### src/rtl/psum_accumulator.sv
// Accumulates groups of up to ACC_LEN sign-extended signed terms into a wide
// partial sum and presents each completed sum on a registered valid/ready output.
module psum_accumulator #(
  parameter int I_DATA_BW = 16,
  parameter int O_SUM_BW  = 21,
  parameter int ACC_LEN   = 9,
  parameter int CNT_BW    = 4
) (
  input  logic                 clk,
  input  logic                 reset,
  input  logic                 i_valid,
  output logic                 i_ready,
  input  logic [I_DATA_BW-1:0] i_data,
  input  logic                 i_last,
  output logic                 o_valid,
  input  logic                 o_ready,
  output logic [O_SUM_BW-1:0]  o_psum,
  output logic                 o_ovf
);

  localparam logic [CNT_BW-1:0] LAST_CNT = CNT_BW'(ACC_LEN - 1);

  logic [O_SUM_BW-1:0] acc_q, acc_d;
  logic [O_SUM_BW-1:0] psum_q, psum_d;
  logic [CNT_BW-1:0]   cnt_q, cnt_d;
  logic                ovf_acc_q, ovf_acc_d;
  logic                o_valid_q, o_valid_d;
  logic                o_ovf_q, o_ovf_d;
  logic [O_SUM_BW-1:0] ext_s, sum_s;
  logic                accept_s, close_s, add_ovf_s;

  // Signed overflow: operands agree in sign but the result does not.
  function automatic logic add_overflow(input logic a_msb, input logic b_msb,
                                        input logic s_msb);
    return (a_msb == b_msb) && (s_msb != a_msb);
  endfunction

  assign i_ready = !(o_valid_q && !o_ready);
  assign o_valid = o_valid_q;
  assign o_psum  = psum_q;
  assign o_ovf   = o_ovf_q;

  // Next-state: accumulate, close a group, or drain the output register.
  always_comb begin
    ext_s     = O_SUM_BW'($signed(i_data));
    sum_s     = acc_q + ext_s;
    add_ovf_s = add_overflow(acc_q[O_SUM_BW-1], ext_s[O_SUM_BW-1], sum_s[O_SUM_BW-1]);
    accept_s  = i_valid && i_ready;
    close_s   = accept_s && (i_last || (cnt_q == LAST_CNT));

    acc_d     = acc_q;
    cnt_d     = cnt_q;
    ovf_acc_d = ovf_acc_q;
    psum_d    = psum_q;
    o_ovf_d   = o_ovf_q;
    o_valid_d = o_valid_q && !o_ready;

    if (close_s) begin
      psum_d    = sum_s;
      o_ovf_d   = ovf_acc_q | add_ovf_s;
      o_valid_d = 1'b1;
      acc_d     = '0;
      cnt_d     = '0;
      ovf_acc_d = 1'b0;
    end else if (accept_s) begin
      acc_d     = sum_s;
      cnt_d     = cnt_q + CNT_BW'(1);
      ovf_acc_d = ovf_acc_q | add_ovf_s;
    end else begin
      acc_d     = acc_q;
    end
  end

  // State registers with asynchronous reset.
  always_ff @(posedge clk or posedge reset) begin
    if (reset) begin
      acc_q     <= '0;
      cnt_q     <= '0;
      ovf_acc_q <= 1'b0;
      psum_q    <= '0;
      o_ovf_q   <= 1'b0;
      o_valid_q <= 1'b0;
    end else begin
      acc_q     <= acc_d;
      cnt_q     <= cnt_d;
      ovf_acc_q <= ovf_acc_d;
      psum_q    <= psum_d;
      o_ovf_q   <= o_ovf_d;
      o_valid_q <= o_valid_d;
    end
  end

endmodule

### config.mk
export PLATFORM = ihp-sg13g2
export DESIGN_NAME = psum_accumulator
export DESIGN_NICKNAME = d
export VERILOG_FILES = /design/src/rtl/psum_accumulator.sv
export SDC_FILE = /design/constraint.sdc
export NUM_CORES = 1
export LEC_CHECK = 0
export BUFFER_PORTS_ARGS = -buffer_cell sg13g2_buf_2
export CORE_MARGIN = 20
export CORE_UTILIZATION = 53
export CTS_BUF_LIST = sg13g2_buf_8
export CTS_CLUSTER_SIZE = 5
export DETAILED_ROUTE_END_ITERATION = 10
export PLACE_DENSITY = 0.75
export SLEW_MARGIN = 20
export SYNTH_ARGS = -nofsm -noshare
export SYNTH_HDL_FRONTEND = slang
export SYNTH_SLANG_ARGS = --single-unit
### constraint.sdc
create_clock -name clk -period 1.5 [get_ports clk]
set_input_delay 0.075 -clock clk [delete_from_list [all_inputs] [get_ports clk]]
set_output_delay 0.075 -clock clk [all_outputs]
set_load 0.02 [all_outputs]
### ihp-sg13g2_excerpts/config.mk
# Some lines of ihp-sg13g2/config.mk
# The design's config.mk overrides what is set with ?=.
export DONT_USE_CELLS += \
sg13g2_lgcp_1 \
sg13g2_sighold \
sg13g2_slgcp_1 \
sg13g2_dfrbp_2
export MIN_ROUTING_LAYER    ?= Metal2
export MAX_ROUTING_LAYER    ?= Metal5
### ihp-sg13g2_excerpts/tech.lef
# Some lines of ihp-sg13g2/lef/sg13g2_tech.lef
LAYER Metal2
  TYPE ROUTING ;
  DIRECTION VERTICAL ;
  PITCH 0.48 ;
  WIDTH 0.20 ;
END Metal2
LAYER Metal3
  TYPE ROUTING ;
  DIRECTION HORIZONTAL ;
  PITCH 0.42 ;
  WIDTH 0.20 ;
END Metal3
LAYER Metal4
  TYPE ROUTING ;
  DIRECTION VERTICAL ;
  PITCH 0.48 ;
  WIDTH 0.20 ;
END Metal4
LAYER Metal5
  TYPE ROUTING ;
  DIRECTION HORIZONTAL ;
  PITCH 0.42 ;
  WIDTH 0.20 ;
END Metal5
# Some lines of ihp-sg13g2/lef/sg13g2_stdcell.lef
SITE CoreSite
  CLASS CORE ;
  SIZE 0.48 BY 3.78 ;
END CoreSite
### ihp-sg13g2_excerpts/setRC.tcl
# Some lines of ihp-sg13g2/setRC.tcl
# kohm/um and pF/um, for estimates until the routed wires are extracted.
set_layer_rc -layer Metal2 -resistance 2.53519E-03 -capacitance 1.69121E-04
set_layer_rc -layer Metal3 -resistance 1.54329E-03 -capacitance 1.82832E-04
set_layer_rc -layer Metal4 -resistance 6.31424E-04 -capacitance 1.66454E-04
set_layer_rc -layer Metal5 -resistance 6.84051E-04 -capacitance 8.57431E-05
set_wire_rc -signal -resistance 2.07259E-03 -capacitance 1.73072E-04
set_wire_rc -clock -resistance 2.48603E-03 -capacitance 1.44812E-04
### ihp-sg13g2_excerpts/cells.lib
/* Excerpt of the cell library that the flow read, with its values unchanged. It holds, for a
   selection of cell families, the type with the most total area after synthesis (run 1). Some cells
   of the worst setup path after synthesis (run 1) are included. Delay tables are given for some
   arcs of that path, cut to the rows and columns near its slews and loads. Further tables are
   examples, with their first few index points only. Everything else is left out. */
/* ihp-sg13g2/lib/sg13g2_stdcell_typ_1p20V_25C.lib */
library (sg13g2_stdcell_typ_1p20V_25C) {
  delay_model : table_lookup;
  capacitive_load_unit (1,pf);
  leakage_power_unit : "1pW";
  time_unit : "1ns";
  voltage_unit : "1V";
  input_threshold_pct_fall : 50;
  input_threshold_pct_rise : 50;
  nom_temperature : 25;
  nom_voltage : 1.2;
  output_threshold_pct_fall : 50;
  output_threshold_pct_rise : 50;
  slew_lower_threshold_pct_fall : 20;
  slew_lower_threshold_pct_rise : 20;
  slew_upper_threshold_pct_fall : 80;
  slew_upper_threshold_pct_rise : 80;
  operating_conditions (sg13g2_stdcell_typ_1p20V_25C) {
    process : 1;
    temperature : 25;
    voltage : 1.2;
  }
  lu_table_template (TIMING_DELAY_7x7ds1) {
    variable_1 : input_net_transition;
    variable_2 : total_output_net_capacitance;
  }
  power_lut_template (passive_POWER_7x1ds1) {
    variable_1 : input_transition_time;
  }
  cell (sg13g2_a21oi_2) {
    area : 14.5152;
    pin (Y) {
      direction : "output";
      function : "!((A1*A2)+B1)";
      max_capacitance : 0.6;
      timing () {
        related_pin : "A2";
        timing_sense : negative_unate;
        timing_type : combinational;
        cell_fall (TIMING_DELAY_7x7ds1) {
          index_1 ("0.0186, 0.0966");
          index_2 ("0.001, 0.0468");
          values ( \
            "0.0407251, 0.137925", \
            "0.0687005, 0.175312" \
          );
        }
      }
    }
    pin (A1) {
      direction : "input";
      capacitance : 0.00581304;
    }
    pin (A2) {
      direction : "input";
      capacitance : 0.00608028;
    }
    pin (B1) {
      direction : "input";
      capacitance : 0.00564011;
    }
  }
  cell (sg13g2_buf_4) {
    area : 14.5152;
    pin (X) {
      direction : "output";
      function : "A";
      max_capacitance : 1.2;
      timing () {
        related_pin : "A";
        timing_sense : positive_unate;
        timing_type : combinational;
        cell_rise (TIMING_DELAY_7x7ds1) {
          index_1 ("0.0186, 0.0966, 0.174");
          index_2 ("0.001, 0.0936");
          values ( \
            "0.0708627, 0.146472", \
            "0.112562, 0.189354", \
            "0.142069, 0.221334" \
          );
        }
      }
    }
    pin (A) {
      direction : "input";
      capacitance : 0.00370215;
    }
  }
  cell (sg13g2_dfrbpq_1) {
    area : 48.9888;
    cell_leakage_power : 510.516;
    pin (Q) {
      direction : "output";
      function : "IQ";
      max_capacitance : 0.3;
      timing () {
        related_pin : "CLK";
        timing_sense : non_unate;
        timing_type : rising_edge;
        cell_fall (TIMING_DELAY_7x7ds1) {
          index_1 ("0.0186, 0.0966");
          index_2 ("0.001, 0.0234");
          values ( \
            "0.154285, 0.209118", \
            "0.191894, 0.246853" \
          );
        }
      }
    }
    pin (CLK) {
      direction : "input";
      capacitance : 0.00276968;
      internal_power () {
        rise_power (passive_POWER_7x1ds1) {
          index_1 ("0.0186, 0.0966, 0.174");
          values ( \
            "0.0110468, 0.0106605, 0.0106869" \
          );
        }
      }
    }
    pin (D) {
      direction : "input";
      capacitance : 0.00141962;
    }
    pin (RESET_B) {
      direction : "input";
      capacitance : 0.00508666;
    }
    ff (IQ,IQN) {
      clear : "RESET_B'";
      clocked_on : "CLK";
      next_state : "D";
    }
  }
  cell (sg13g2_nand2_1) {
    area : 7.2576;
    cell_leakage_power : 81.2456;
    pin (Y) {
      direction : "output";
      function : "!(A*B)";
      max_capacitance : 0.3;
    }
    pin (A) {
      direction : "input";
      capacitance : 0.00288593;
    }
    pin (B) {
      direction : "input";
      capacitance : 0.00297812;
    }
  }
  cell (sg13g2_nand3_1) {
    area : 9.072;
    pin (Y) {
      direction : "output";
      function : "!(A*B*C)";
      max_capacitance : 0.3;
      timing () {
        related_pin : "B";
        timing_sense : negative_unate;
        timing_type : combinational;
        cell_rise (TIMING_DELAY_7x7ds1) {
          index_1 ("0.0186, 0.0966");
          index_2 ("0.001, 0.0234, 0.039");
          values ( \
            "0.0295372, 0.0930953, 0.136422", \
            "0.057047, 0.136423, 0.18092" \
          );
        }
      }
    }
    pin (A) {
      direction : "input";
      capacitance : 0.00287977;
    }
    pin (B) {
      direction : "input";
      capacitance : 0.00300949;
    }
    pin (C) {
      direction : "input";
      capacitance : 0.00297917;
    }
  }
  cell (sg13g2_o21ai_1) {
    area : 9.072;
    cell_leakage_power : 126.64;
    pin (Y) {
      direction : "output";
      function : "!((A1+A2)*B1)";
      max_capacitance : 0.3;
    }
    pin (A1) {
      direction : "input";
      capacitance : 0.00337155;
    }
    pin (A2) {
      direction : "input";
      capacitance : 0.0033406;
    }
    pin (B1) {
      direction : "input";
      capacitance : 0.00320963;
    }
  }
  cell (sg13g2_or4_2) {
    area : 16.3296;
    pin (X) {
      direction : "output";
      function : "(A+B+C+D)";
      max_capacitance : 0.6;
      timing () {
        related_pin : "B";
        timing_sense : positive_unate;
        timing_type : combinational;
        cell_fall (TIMING_DELAY_7x7ds1) {
          index_1 ("0.0186, 0.0966");
          index_2 ("0.001, 0.0468, 0.078");
          values ( \
            "0.226724, 0.332151, 0.37738", \
            "0.253257, 0.358617, 0.40365" \
          );
        }
      }
    }
    pin (A) {
      direction : "input";
      capacitance : 0.00256792;
    }
    pin (B) {
      direction : "input";
      capacitance : 0.00249513;
    }
    pin (C) {
      direction : "input";
      capacitance : 0.0024635;
    }
    pin (D) {
      direction : "input";
      capacitance : 0.00237806;
    }
  }
}
After elaboration in Yosys (flattened, before gate mapping)
Cells that the tools add are included.
W data, S select, Z words.
- $add $sub $neg: 2
- equality and inequality tests: 3
- muxes and demuxes: 7
- bitwise gates (word level): 1
- reductions and logical operators: 8
- operator list (cell ; count):
    $mux W21 ; 2
    $add A21 B21 Y21 ; 1
    $mux W4 ; 2
    $add A4 B1 Y4 const B ; 1
    $eq A4 B4 Y1 const B ; 1
    $logic_and A1 B1 Y1 ; 4
    $mux W1 ; 3
    $logic_not A1 Y1 ; 2
    $reduce_bool A2 Y1 ; 1
    $eq A1 B1 Y1 ; 1
    $logic_or A1 B1 Y1 ; 1
    $ne A1 B1 Y1 ; 1
    $or A1 B1 Y1 ; 1
- register bits after elaboration: 49
- input port bits: 21
- output and inout port bits: 24
- word-level logic and storage cells: 27

Longest topological paths before layout
Gate-level depths: netlist (run 1).
- word-level depth: 6
- gate-level depth with buffers: 10
- gate-level depth less buffers: 9

Worst setup path before layout (run 1)
Ideal clock, no wire load.
- kind: register to register
- start: register acc_q[2]
- end: register acc_q[19]
- library setup time: 0.119 ns
- data arrival time: 1.427 ns
- slack: -0.046 ns
- cell stages (with the launch flop): 11
- buffers on the path: 1
- period minus slack after synthesis: 1.546 ns
- cells stage by stage: dfrbpq_1 a21o_1 a21oi_2 a21oi_2 or4_2 nand3_1 and2_1 buf_4 mux2_1 a21o_1 a21o_1
- cells in the longest elaborated chain, start to end: 3
- RTL lines (item ; line ; text):
    start, declared ; 23 ; logic [O_SUM_BW-1:0] acc_q, acc_d;
    start signal, assigned ; 77 ; acc_q <= '0;
    start signal, assigned ; 84 ; acc_q <= acc_d;
    $add A21 B21 Y21 ; 46 ; sum_s = acc_q + ext_s;
    $mux W21 ; 65 ; end else if (accept_s) begin
    $mux W21 ; 58 ; if (close_s) begin
Every way passes these cells. The select of a mux whose other input is x is not followed.
A chain may end at the register's enable or synchronous reset.

Worst setup path in the final report (run 1)
- start: register acc_q[1]
- end: register acc_q[12]
Same word-level chain as after synthesis.

The excerpt's cells in the synthesized netlist (run 1)
- cells by type (cell type ; count ; area of all instances (um^2)):
    dfrbpq_1 ; 49 ; 2400.5
    o21ai_1 ; 48 ; 435.5
    nand2_1 ; 46 ; 333.8
    nand3_1 ; 6 ; 54.4
    a21oi_2 ; 3 ; 43.5
    or4_2 ; 1 ; 16.3
    buf_4 ; 1 ; 14.5
    types not in the excerpt (22) ; 193 ; 2059.0
    all cells ; 347 ; 5357.6

Worst setup path after synthesis (run 1), arc by arc
Ideal clock, no wire load.
- kind: register to register
- clock arrival at the launching flip-flop: 0.0000 ns
- arcs (cell type ; arc ; transitions ; input slew (ns) ; output load (pF) ; arc delay (ns) ; output arrival (ns)):
    dfrbpq_1 ; CLK to Q ; rise to fall ; 0.0000 ; 0.0220 ; 0.1967 ; 0.1967
    a21o_1 ; A2 to X ; fall to fall ; 0.0747 ; 0.0060 ; 0.1375 ; 0.3342
    a21oi_2 ; A2 to Y ; fall to rise ; 0.0367 ; 0.0116 ; 0.0889 ; 0.4232
    a21oi_2 ; A2 to Y ; rise to fall ; 0.0752 ; 0.0084 ; 0.0778 ; 0.5009
    or4_2 ; B to X ; fall to fall ; 0.0504 ; 0.0116 ; 0.2620 ; 0.7630
    nand3_1 ; B to Y ; fall to rise ; 0.0666 ; 0.0057 ; 0.0618 ; 0.8248
    and2_1 ; B to X ; rise to rise ; 0.0488 ; 0.0039 ; 0.0917 ; 0.9164
    buf_4 ; A to X ; rise to rise ; 0.0319 ; 0.0326 ; 0.1039 ; 1.0203
    mux2_1 ; S to X ; rise to fall ; 0.0496 ; 0.0106 ; 0.1803 ; 1.2006
    a21o_1 ; A2 to X ; fall to fall ; 0.0584 ; 0.0028 ; 0.1216 ; 1.3222
    a21o_1 ; A2 to X ; fall to fall ; 0.0273 ; 0.0014 ; 0.1053 ; 1.4275
- data arrival time: 1.4275 ns
- required time: 1.3811 ns
- slack: -0.0464 ns

==> results of run 1 <==
[what timing repair did]
action	in CTS	in global routing
gates cloned	0	0
hold endpoints to repair	0	0
pin swaps	11	20
gates resized for setup	7	11
endpoints found under the setup margin	19	30
setup buffers	16	1
[worst max-delay path: cells and delay by family, from the launching register on]
| family | cells | cell delay, ns |
|---|---|---|
| simple gates | 5 | 0.73 |
| compound gates | 4 | 0.43 |
| flops | 1 | 0.19 |
| buf+inv | 1 | 0.11 |
[cells in the mapped netlist, types with 3 or more instances]
cell / number
nor2_1: 23
a21o_1: 25
a21oi_2: 3
o21ai_1: 48
nand3_1: 6
inv_1: 12
nand2_1: 46
nand2b_1: 3
a22oi_1: 9
and3_1: 4
nor4_1: 4
buf_1: 12
or4_1: 3
xnor2_1: 19
mux2_1: 4
a221oi_1: 3
dfrbpq_1: 49
or3_1: 5
and2_1: 9
xor2_1: 16
nor2b_1: 3
nor3_1: 19
a21oi_1: 16
[layout make-up]
cell class,instances,area share
clock buffers,9,0.0323
clock inverters,7,0.00580
flip-flops and latches,49,0.367
inverters,12,0.0102
repair buffers,122,0.152
multi-input cells,272,0.433
[layer usage]
metal   GRT usage  routed length [um]  up-vias
Metal5          0                   0        -
Metal4          0                 327        0
Metal3      0.113                4420       59
Metal2      0.187                5820     1271
Metal1          -                   -     1497
[per-stage QoR]
| stage | cell area, um^2 | setup TNS (ns) | hold WS (ns) | total power [mW] | setup slack [ns] |
|---|---|---|---|---|---|
| 4_1_cts | 6540 | -0.159 | 0.0571 | 5.17 | -0.0427 |
| 5_1_grt | 6570 | -2.23 | 0.0586 | 5.46 | -0.157 |
| 3_5_place_dp | 6140 | -0.876 | 0.242 | 4.31 | -0.0923 |
| 2_1_floorplan | 5390 | -0.00452 | 0.156 | 3.74 | -0.00452 |
| 6_report | 6570 | -0.460 | 0.0676 | 5.22 | -0.0705 |
| 3_3_place_gp | 6140 | -0.262 | 0.243 | 4.24 | -0.0609 |
[registers in the layout, summed over array words and instances, names as in the netlist]
| register | count |
|---|---|
| acc_q | 21 |
| o_psum | 21 |
| cnt_q | 4 |
| o_ovf | 1 |
| o_valid | 1 |
| ovf_acc_q | 1 |
[final timing paths]
check	depth (start not counted)	slack, ns	endpoint
setup / recovery	10	-0.07	acc_q[12]
hold / removal	2	0.07	cnt_q[3]
setup reg to reg	10	-0.07	acc_q[12]
hold reg to reg	2	0.28	o_psum[11]
max in group asynchronous	4	0.90	o_psum[12]
min in group asynchronous	2	0.20	acc_q[18]
[kinds of logic (layout without fill, tap and decap cells)]
group,Yosys count,in the layout,synth area share
compound gates,104,104,0.202
mux,4,4,0.0135
xor+xnor,35,35,0.0948
buf+inv,26,150,0.0329
simple gates,129,129,0.209
flops,49,49,0.448
[power by group through the flow]
| stage | registers (mW) | clock network (mW) | logic (mW) |
|---|---|---|---|
| finish | 2.67 | 0.799 | 1.75 |
| floorplan | 2.80 | 0 | 0.944 |
| global placement | 2.65 | 0 | 1.59 |
| detailed placement | 2.68 | 0 | 1.63 |
| global route | 2.71 | 0.855 | 1.90 |
| CTS | 2.66 | 0.812 | 1.69 |
==> flow_summary.json, run 1 <==
{
  "status": "complete, but fails checks",
  "violations": "setup timing",
  "final-setup-viol-count": 16,
  "arrival_ns": 1.63,
  "ys_types": 29,
  "drcViolationCount": 0,
  "fin_cells": 471,
  "rsz0062_at_grt": "yes",
  "initial_utilization": 0.565,
  "p_sw_mw": 1.54,
  "drt_first_pass_iters": 4,
  "swShare": 0.295,
  "ctsHoldBuffers": 0,
  "regArea_um2": 2410,
  "nets": 487,
  "slew_headroom": 0.901,
  "wirelength_mm": 10.6,
  "gp_congestion": 0.479,
  "avgSynthCellArea_um2": 15.4,
  "die-area_um2": 19800,
  "seq_area_frac_synth": 0.448,
  "ys_warn_count": 1,
  "cp_cell_sequence": "a22oi_1 > or4_1 > a21oi_2 > buf_2 > nor4_2 > or4_1 > nand3_1 > nand3_1 > o21ai_1 > a21o_1",
  "rows": 25,
  "antenna_found_initial": 0,
  "htreeDepth": 3,
  "slowest_stage": "or4_1",
  "drv_slew": 0,
  "rr_startpoint": "acc_q[1]",
  "period_needed_ns": 1.57,
  "grt_pass1_vias": 2830,
  "drv_cap": 0,
  "fin_crit_sh": 1.05,
  "vias": 2827,
  "synth_largest_area_cell": "dfrbpq_1",
  "clkTransAtPathRegs_ns": 0.03,
  "hold_start": "i_last",
  "final_util": 0.693,
  "crit_path_end_kind": "flop",
  "critPathLaunch": "acc_q[1]",
  "powerDensity_nw_per_um2": 794,
  "tritoncts": "built",
  "wl_per_cell_um": 22.4,
  "fmax_ghz": 0.637,
  "hold_class": "input port to flop",
  "syn2layout_area_growth_pct": 22.7,
  "synthTopCellsByArea": "dfrbpq_1, o21ai_1, nand2_1, a21o_1, xnor2_1",
  "core-area_um2": 9480,
  "crit_fanout": 3,
  "critPathKind": "flop to flop",
  "diodes": 0,
  "io_pins": 45,
  "clk_latency_ns": 0.17,
  "clock_path_buffers": 2,
  "yosysTopAreaCellShare": 0.448,
  "critPathMaxStageDelay_ns": 0.26,
  "p_leak_nw": 220,
  "mostFrequentLayoutCells": "buf_1, buf_2, o21ai_1, nand2_1, dfrbpq_1",
  "drt-vias-per-instance": 6.00,
  "drive_gt1_frac": 0.185,
  "syn-cell-area_um2": 5360,
  "drv_fanout": 0,
  "drtIter0Drc": 116,
  "hold_violations": 0,
  "grt_max_degree": 9,
  "track_usage": 0.0727,
  "final_common_cell": "buf_1",
  "clockPowerShare": 0.153,
  "grt_pass1_wl_mm": 16.6,
  "crit_path_start_kind": "flop",
  "die_h_um": 141,
  "place_inst": 441,
  "crit_required_ns": 1.56,
  "syn_nets": 368,
  "seqPwrFrac": 0.512,
  "cts-buffers-inserted": 9,
  "cts_sinks": 49,
  "power.internal_mw": 3.68,
  "skew_ns": 0.00297,
  "tightest_slew_ns": 0.248,
  "taps": 0,
  "portBuffers": 44,
  "gr-total-overflow": 0,
  "multi_input_area_um2": 2840,
  "comb_power_share": 0.335,
  "worst_slack_ns": -0.0705,
  "n_fill_cell": 466,
  "dieWidth_um": 141,
  "cts-root-buf": "buf_8",
  "ir_drop_uv": 7320,
  "syn_inst": 347,
  "synth_flop_cell": "dfrbpq_1",
  "ant_nets": 0,
  "hpwl_mm": 8.13,
  "ys_ff_latch": 49
}
Note: power is estimated with default switching activity, not from simulation.
==> inputs of run 2 (changes only) <==
--- a/config.mk
+++ b/config.mk
@@ -6,7 +6,6 @@
 export NUM_CORES = 1
 export LEC_CHECK = 0
 export BUFFER_PORTS_ARGS = -buffer_cell sg13g2_buf_2
-export CORE_MARGIN = 20
 export CORE_UTILIZATION = 53
 export CTS_BUF_LIST = sg13g2_buf_8
 export CTS_CLUSTER_SIZE = 5
==> run 2 against run 1 <==
Compared with the run above:
- the flow still finishes with violations (setup timing)
- design area fell by 0.94%
- clock-buffer cell count did not move
- hold slack improved by 0.0015 ns
- setup slack better by 0.025 ns
- die area is 7.0% lower
- first-iteration DRC count grew 90%
- critical path type unchanged
==> flow_summary.json, run 2 (synthesized netlist as in run 1, its figures left out) <==
{
  "powerDensity_nw_per_um2": 795,
  "drtIter0Drc": 220,
  "diodes": 0,
  "drv_cap": 0,
  "ff2ff_path_depth": 9,
  "rows": 26,
  "dp_slack_ns": -0.0920,
  "io_pins": 45,
  "drv_slew": 0,
  "timing.hold.ws_ns": 0.0691,
  "hpwl_mm": 7.79,
  "period_needed_ns": 1.55,
  "drt_first_pass_iters": 4,
  "critPathKind": "flop to flop",
  "taps": 0,
  "ant_nets": 0,
  "crit_path_end_kind": "flop",
  "die_h_um": 136,
  "syn2layout_area_growth_pct": 21.5,
  "core-area_um2": 9810,
  "initial_utilization": 0.546,
  "fin_cells": 460,
  "wl_per_cell_um": 22.3,
  "status": "complete, but fails checks",
  "clock_path_buffers": 2,
  "vias": 2718,
  "tritoncts": "built",
  "clk_latency_ns": 0.17,
  "fin_crit_sh": 1.03,
  "grt_pass1_vias": 2703,
  "grt_pass1_wl_mm": 16.3,
  "whs_endpoint": "cnt_q[3]",
  "cts-buffers-inserted": 9,
  "final_common_cell": "buf_2",
  "critPathMaxStageDelay_ns": 0.27,
  "portBuffers": 44,
  "crit_path_frequent_cell": "a21o_1",
  "dieWidth_um": 136,
  "fmax_ghz": 0.647,
  "rr_startpoint": "acc_q[5]",
  "hold_class": "input port to flop",
  "crit_required_ns": 1.56,
  "slowest_stage": "or4_2",
  "whs_path_depth": 2,
  "drv_fanout": 0,
  "wirelength_mm": 10.3,
  "grt_max_degree": 9,
  "crit_path_start_kind": "flop",
  "gp_congestion": 0.489,
  "hold_start": "i_last",
  "gr-total-overflow": 0,
  "rsz0062_at_grt": "yes",
  "place_inst": 435,
  "nets": 476,
  "p_leak_nw": 243,
  "arrival_ns": 1.60,
  "htreeDepth": 3,
  "skew_ns": 0.00313,
  "antenna_found_initial": 0,
  "reg2reg_to": "acc_q[19]",
  "hold_violations": 0,
  "drt-vias-per-instance": 5.91,
  "cp_cell_sequence": "a21oi_2 > nor3_2 > or3_1 > or4_2 > nand3_1 > and2_2 > mux2_1 > a21o_1 > a21o_1",
  "worst_slack_ns": -0.0453,
  "reg2reg_setup_slack_ns": -0.05,
  "tightest_slew_ns": 0.266,
  "die-area_um2": 18400,
  "n_fill_cell": 500,
  "mostFrequentLayoutCells": "buf_2, buf_1, o21ai_1, nand2_1, dfrbpq_1",
  "cts_sinks": 49,
  "slew_headroom": 0.894,
  "ir_drop_uv": 6510,
  "final_util": 0.664,
  "drcViolationCount": 0,
  "violations": "setup timing",
  "crit_fanout": 7,
  "drive_gt1_frac": 0.207,
  "track_usage": 0.0791,
  "final-setup-viol-count": 7,
  "clkTransAtPathRegs_ns": 0.03,
  "cts-root-buf": "buf_8"
}
[run 2: worst max-delay path, delay by kind of cell (launching register included)]
family | cells | cell delay, ns
simple gates | 5 | 0.71
compound gates | 3 | 0.31
mux | 1 | 0.21
flops | 1 | 0.20
[run 2: repair_timing]
item                                    4_1_cts  5_1_grt
setup buffers                                 4        5
hold buffers                                  0        0
gates resized for setup                       6       16
endpoints found under the setup margin       20       26
pin swaps                                    16       21
[run 2: worst max path at each step]
stage                   from          to  depth (start not counted)
floorplan           acc_q[4]   acc_q[19]                         10
global placement    acc_q[5]   acc_q[19]                          9
detailed placement  acc_q[5]   acc_q[19]                          9
CTS                 acc_q[4]   acc_q[19]                          9
global route        acc_q[1]  o_psum[18]                          9
finish              acc_q[5]   acc_q[19]                          9
[run 2: power by group]
| group | total [mW] | internal, mW | switching [mW] |
|---|---|---|---|
| Combinational | 1.73 | 0.796 | 0.932 |
| Sequential | 2.66 | 2.42 | 0.233 |
| Clock | 0.790 | 0.456 | 0.334 |
| Total | 5.18 | 3.68 | 1.50 |
[run 2: layer usage]
layer   up-vias  part of all wire  track usage  wire length, um
Metal5        -            0.0044            0               45
Metal4        4             0.030            0              305
Metal3       47              0.41        0.117             4260
Metal2     1196              0.55        0.210             5660
Metal1     1471                 -            -                -
[run 2: layout make-up]
cell class / count / area (um^2) / share of cell area
clock buffers: 9 / 212 / 0.0326
clock inverters: 7 / 38.1 / 0.00585
inverters: 12 / 67.1 / 0.0103
multi-input cells: 272 / 2840 / 0.437
flip-flops and latches: 49 / 2410 / 0.371
repair buffers: 111 / 934 / 0.143
[run 2: metrics by stage]
| step | instance area [um^2] | setup TNS, ns | total power, mW |
|---|---|---|---|
| finish | 6510 | -0.114 | 5.18 |
| global route | 6510 | -2.14 | 5.48 |
| CTS | 6420 | -0.0214 | 5.12 |
| detailed placement | 6110 | -0.656 | 4.28 |
| global placement | 6110 | -0.132 | 4.23 |
| floorplan | 5390 | -0.00452 | 3.74 |
==> inputs of run 3 (changes only) <==
--- a/config.mk
+++ b/config.mk
@@ -6,11 +6,11 @@
 export NUM_CORES = 1
 export LEC_CHECK = 0
 export BUFFER_PORTS_ARGS = -buffer_cell sg13g2_buf_2
-export CORE_UTILIZATION = 53
+export CORE_UTILIZATION = 45
 export CTS_BUF_LIST = sg13g2_buf_8
 export CTS_CLUSTER_SIZE = 5
 export DETAILED_ROUTE_END_ITERATION = 10
-export PLACE_DENSITY = 0.75
+export PLACE_DENSITY = 0.62
 export SLEW_MARGIN = 20
 export SYNTH_ARGS = -nofsm -noshare
 export SYNTH_HDL_FRONTEND = slang
==> constraint.sdc (replaced) <==
create_clock -name clk -period 1.45 [get_ports clk]
set_input_delay 0.0725 -clock clk [delete_from_list [all_inputs] [get_ports clk]]
set_output_delay 0.0725 -clock clk [all_outputs]
set_load 0.02 [all_outputs]
==> run 3 against run 2 <==
Compared with the run above:
- the run still ends with setup timing unresolved
- via count grew 2.4%
- hold slack gained 0.0022 ns
- clock-buffer cell count stayed put
- final cell count grew 3.9%
- routed wire length rose by 4.1%
- sequential share of layout area down 1.2 points
- design area is 3.3% higher
- non-clock buffer count increased by 18
- maximum frequency fell by 1.6%
- die area up 13%
- critical path depth did not move
- highest routed layer is now Metal4
==> flow_summary.json, run 3 (synthesized netlist as in run 1, its figures left out) <==
{
  "status": "complete, but fails checks",
  "violations": "setup timing",
  "ir_drop_uv": 9400,
  "cts_sinks": 49,
  "drt_first_pass_iters": 4,
  "htreeDepth": 3,
  "final_util": 0.586,
  "stdcell_area_um2": 6730,
  "portBuffers": 44,
  "mostFrequentLayoutCells": "buf_1, buf_2, o21ai_1, nand2_1, dfrbpq_1",
  "p_leak_nw": 332,
  "period_needed_ns": 1.57,
  "drive_gt1_frac": 0.203,
  "final-setup-viol-count": 25,
  "gr-total-overflow": 0,
  "crit_fanout": 7,
  "powerDensity_nw_per_um2": 811,
  "cts-buffers-inserted": 9,
  "die-area_um2": 20800,
  "reg2reg_setup_slack_ns": -0.12,
  "grt_pass1_wl_mm": 17.4,
  "syn2layout_area_growth_pct": 25.6,
  "hold_start": "i_last",
  "drv_cap": 0,
  "clkTransAtPathRegs_ns": 0.03,
  "whs_path_depth": 2,
  "slowest_stage": "or4_2",
  "fin_crit_sh": 1.08,
  "clock_path_buffers": 2,
  "ant_nets": 0,
  "ff2ff_path_depth": 9,
  "diodes": 0,
  "wl_per_cell_um": 22.4,
  "critPathMaxStageDelay_ns": 0.23,
  "wirelength_mm": 10.7,
  "initial_utilization": 0.467,
  "drv_slew": 0,
  "io_pins": 45,
  "nets": 494,
  "drcViolationCount": 0,
  "crit_path_start_kind": "flop",
  "hold_class": "input port to flop",
  "worst_slack_ns": -0.121,
  "n_fill_cell": 650,
  "crit_required_ns": 1.51,
  "skew_ns": 0.00513,
  "grt_max_degree": 9,
  "tritoncts": "built",
  "grt_pass1_vias": 2847,
  "vias": 2784,
  "crit_path_frequent_cell": "a21o_1",
  "gp_congestion": 0.479,
  "clk_latency_ns": 0.18,
  "drtIter0Drc": 171,
  "drt-vias-per-instance": 5.82,
  "dpl_cell_area_um2": 6230,
  "hpwl_mm": 7.96,
  "crit_path_end_kind": "flop",
  "cts-root-buf": "buf_8",
  "hold_violations": 0,
  "die_h_um": 144,
  "rsz0062_at_grt": "yes",
  "place_inst": 446,
  "tightest_slew_ns": 0.366,
  "fin_cells": 478,
  "taps": 0,
  "rr_startpoint": "acc_q[1]",
  "arrival_ns": 1.63,
  "antenna_found_initial": 0,
  "rows": 28,
  "critPathKind": "flop to flop",
  "dieWidth_um": 144,
  "final_common_cell": "buf_1",
  "drv_fanout": 0,
  "whs_endpoint": "cnt_q[3]",
  "fmax_ghz": 0.637,
  "reg2reg_to": "acc_q[19]",
  "slew_headroom": 0.854,
  "track_usage": 0.0716,
  "core-area_um2": 11500,
  "cp_cell_sequence": "nor2_1 > or4_1 > a21oi_2 > or4_2 > nand3_1 > and2_2 > mux2_1 > a21o_1 > a21o_1"
}
-- run 3: critical path: cells and delay by family (launching register included) --
kind / cells / cell delay (ns)
compound gates: 3 / 0.31
flops: 1 / 0.18
mux: 1 / 0.21
simple gates: 5 / 0.75
-- run 3: layout make-up --
type,count,area (um^2),share of cell area
multi-input cells,272,2880,0.429
flip-flops and latches,49,2410,0.358
repair buffers,129,1110,0.166
clock buffers,9,212,0.0316
inverters,12,67.1,0.00998
clock inverters,7,38.1,0.00566
-- run 3: layer usage --
metal,GRT usage,wire length [um],vias up
Metal2,0.177,5770,1236
Metal4,0,165,0
Metal5,0,0,-
Metal3,0.117,4760,34
Metal1,-,-,1514
-- run 3: per-stage QoR --
stage               power [mW]  hold WS, ns  TNS [ns]  setup slack (ns)
floorplan                 3.87        0.153    -0.101           -0.0545
global placement          4.42        0.252    -0.980           -0.0982
detailed placement        4.47        0.265     -1.61            -0.135
CTS                       5.37       0.0629    -0.703           -0.0674
global route              5.80       0.0776     -4.87            -0.234
finish                    5.45       0.0713     -1.76            -0.121
-- run 3: repair_timing --
action / CTS / global route
setup endpoints to repair: 24 / 38
pin swaps: 27 / 30
hold buffers: 0 / 0
resized for setup: 8 / 16
setup buffers: 13 / 9
-- run 3: worst max-delay path by stage --
stage | from | end
floorplan | acc_q[4] | acc_q[19]
global placement | acc_q[5] | acc_q[19]
detailed placement | acc_q[5] | acc_q[19]
CTS | acc_q[6] | acc_q[19]
global route | acc_q[1] | o_psum[9]
finish | acc_q[1] | acc_q[19]
-- run 3: power by group --
group	switching (mW)	total [mW]	internal, mW
Clock	0.359	0.831	0.472
Sequential	0.241	2.75	2.50
Combinational	1.01	1.88	0.872
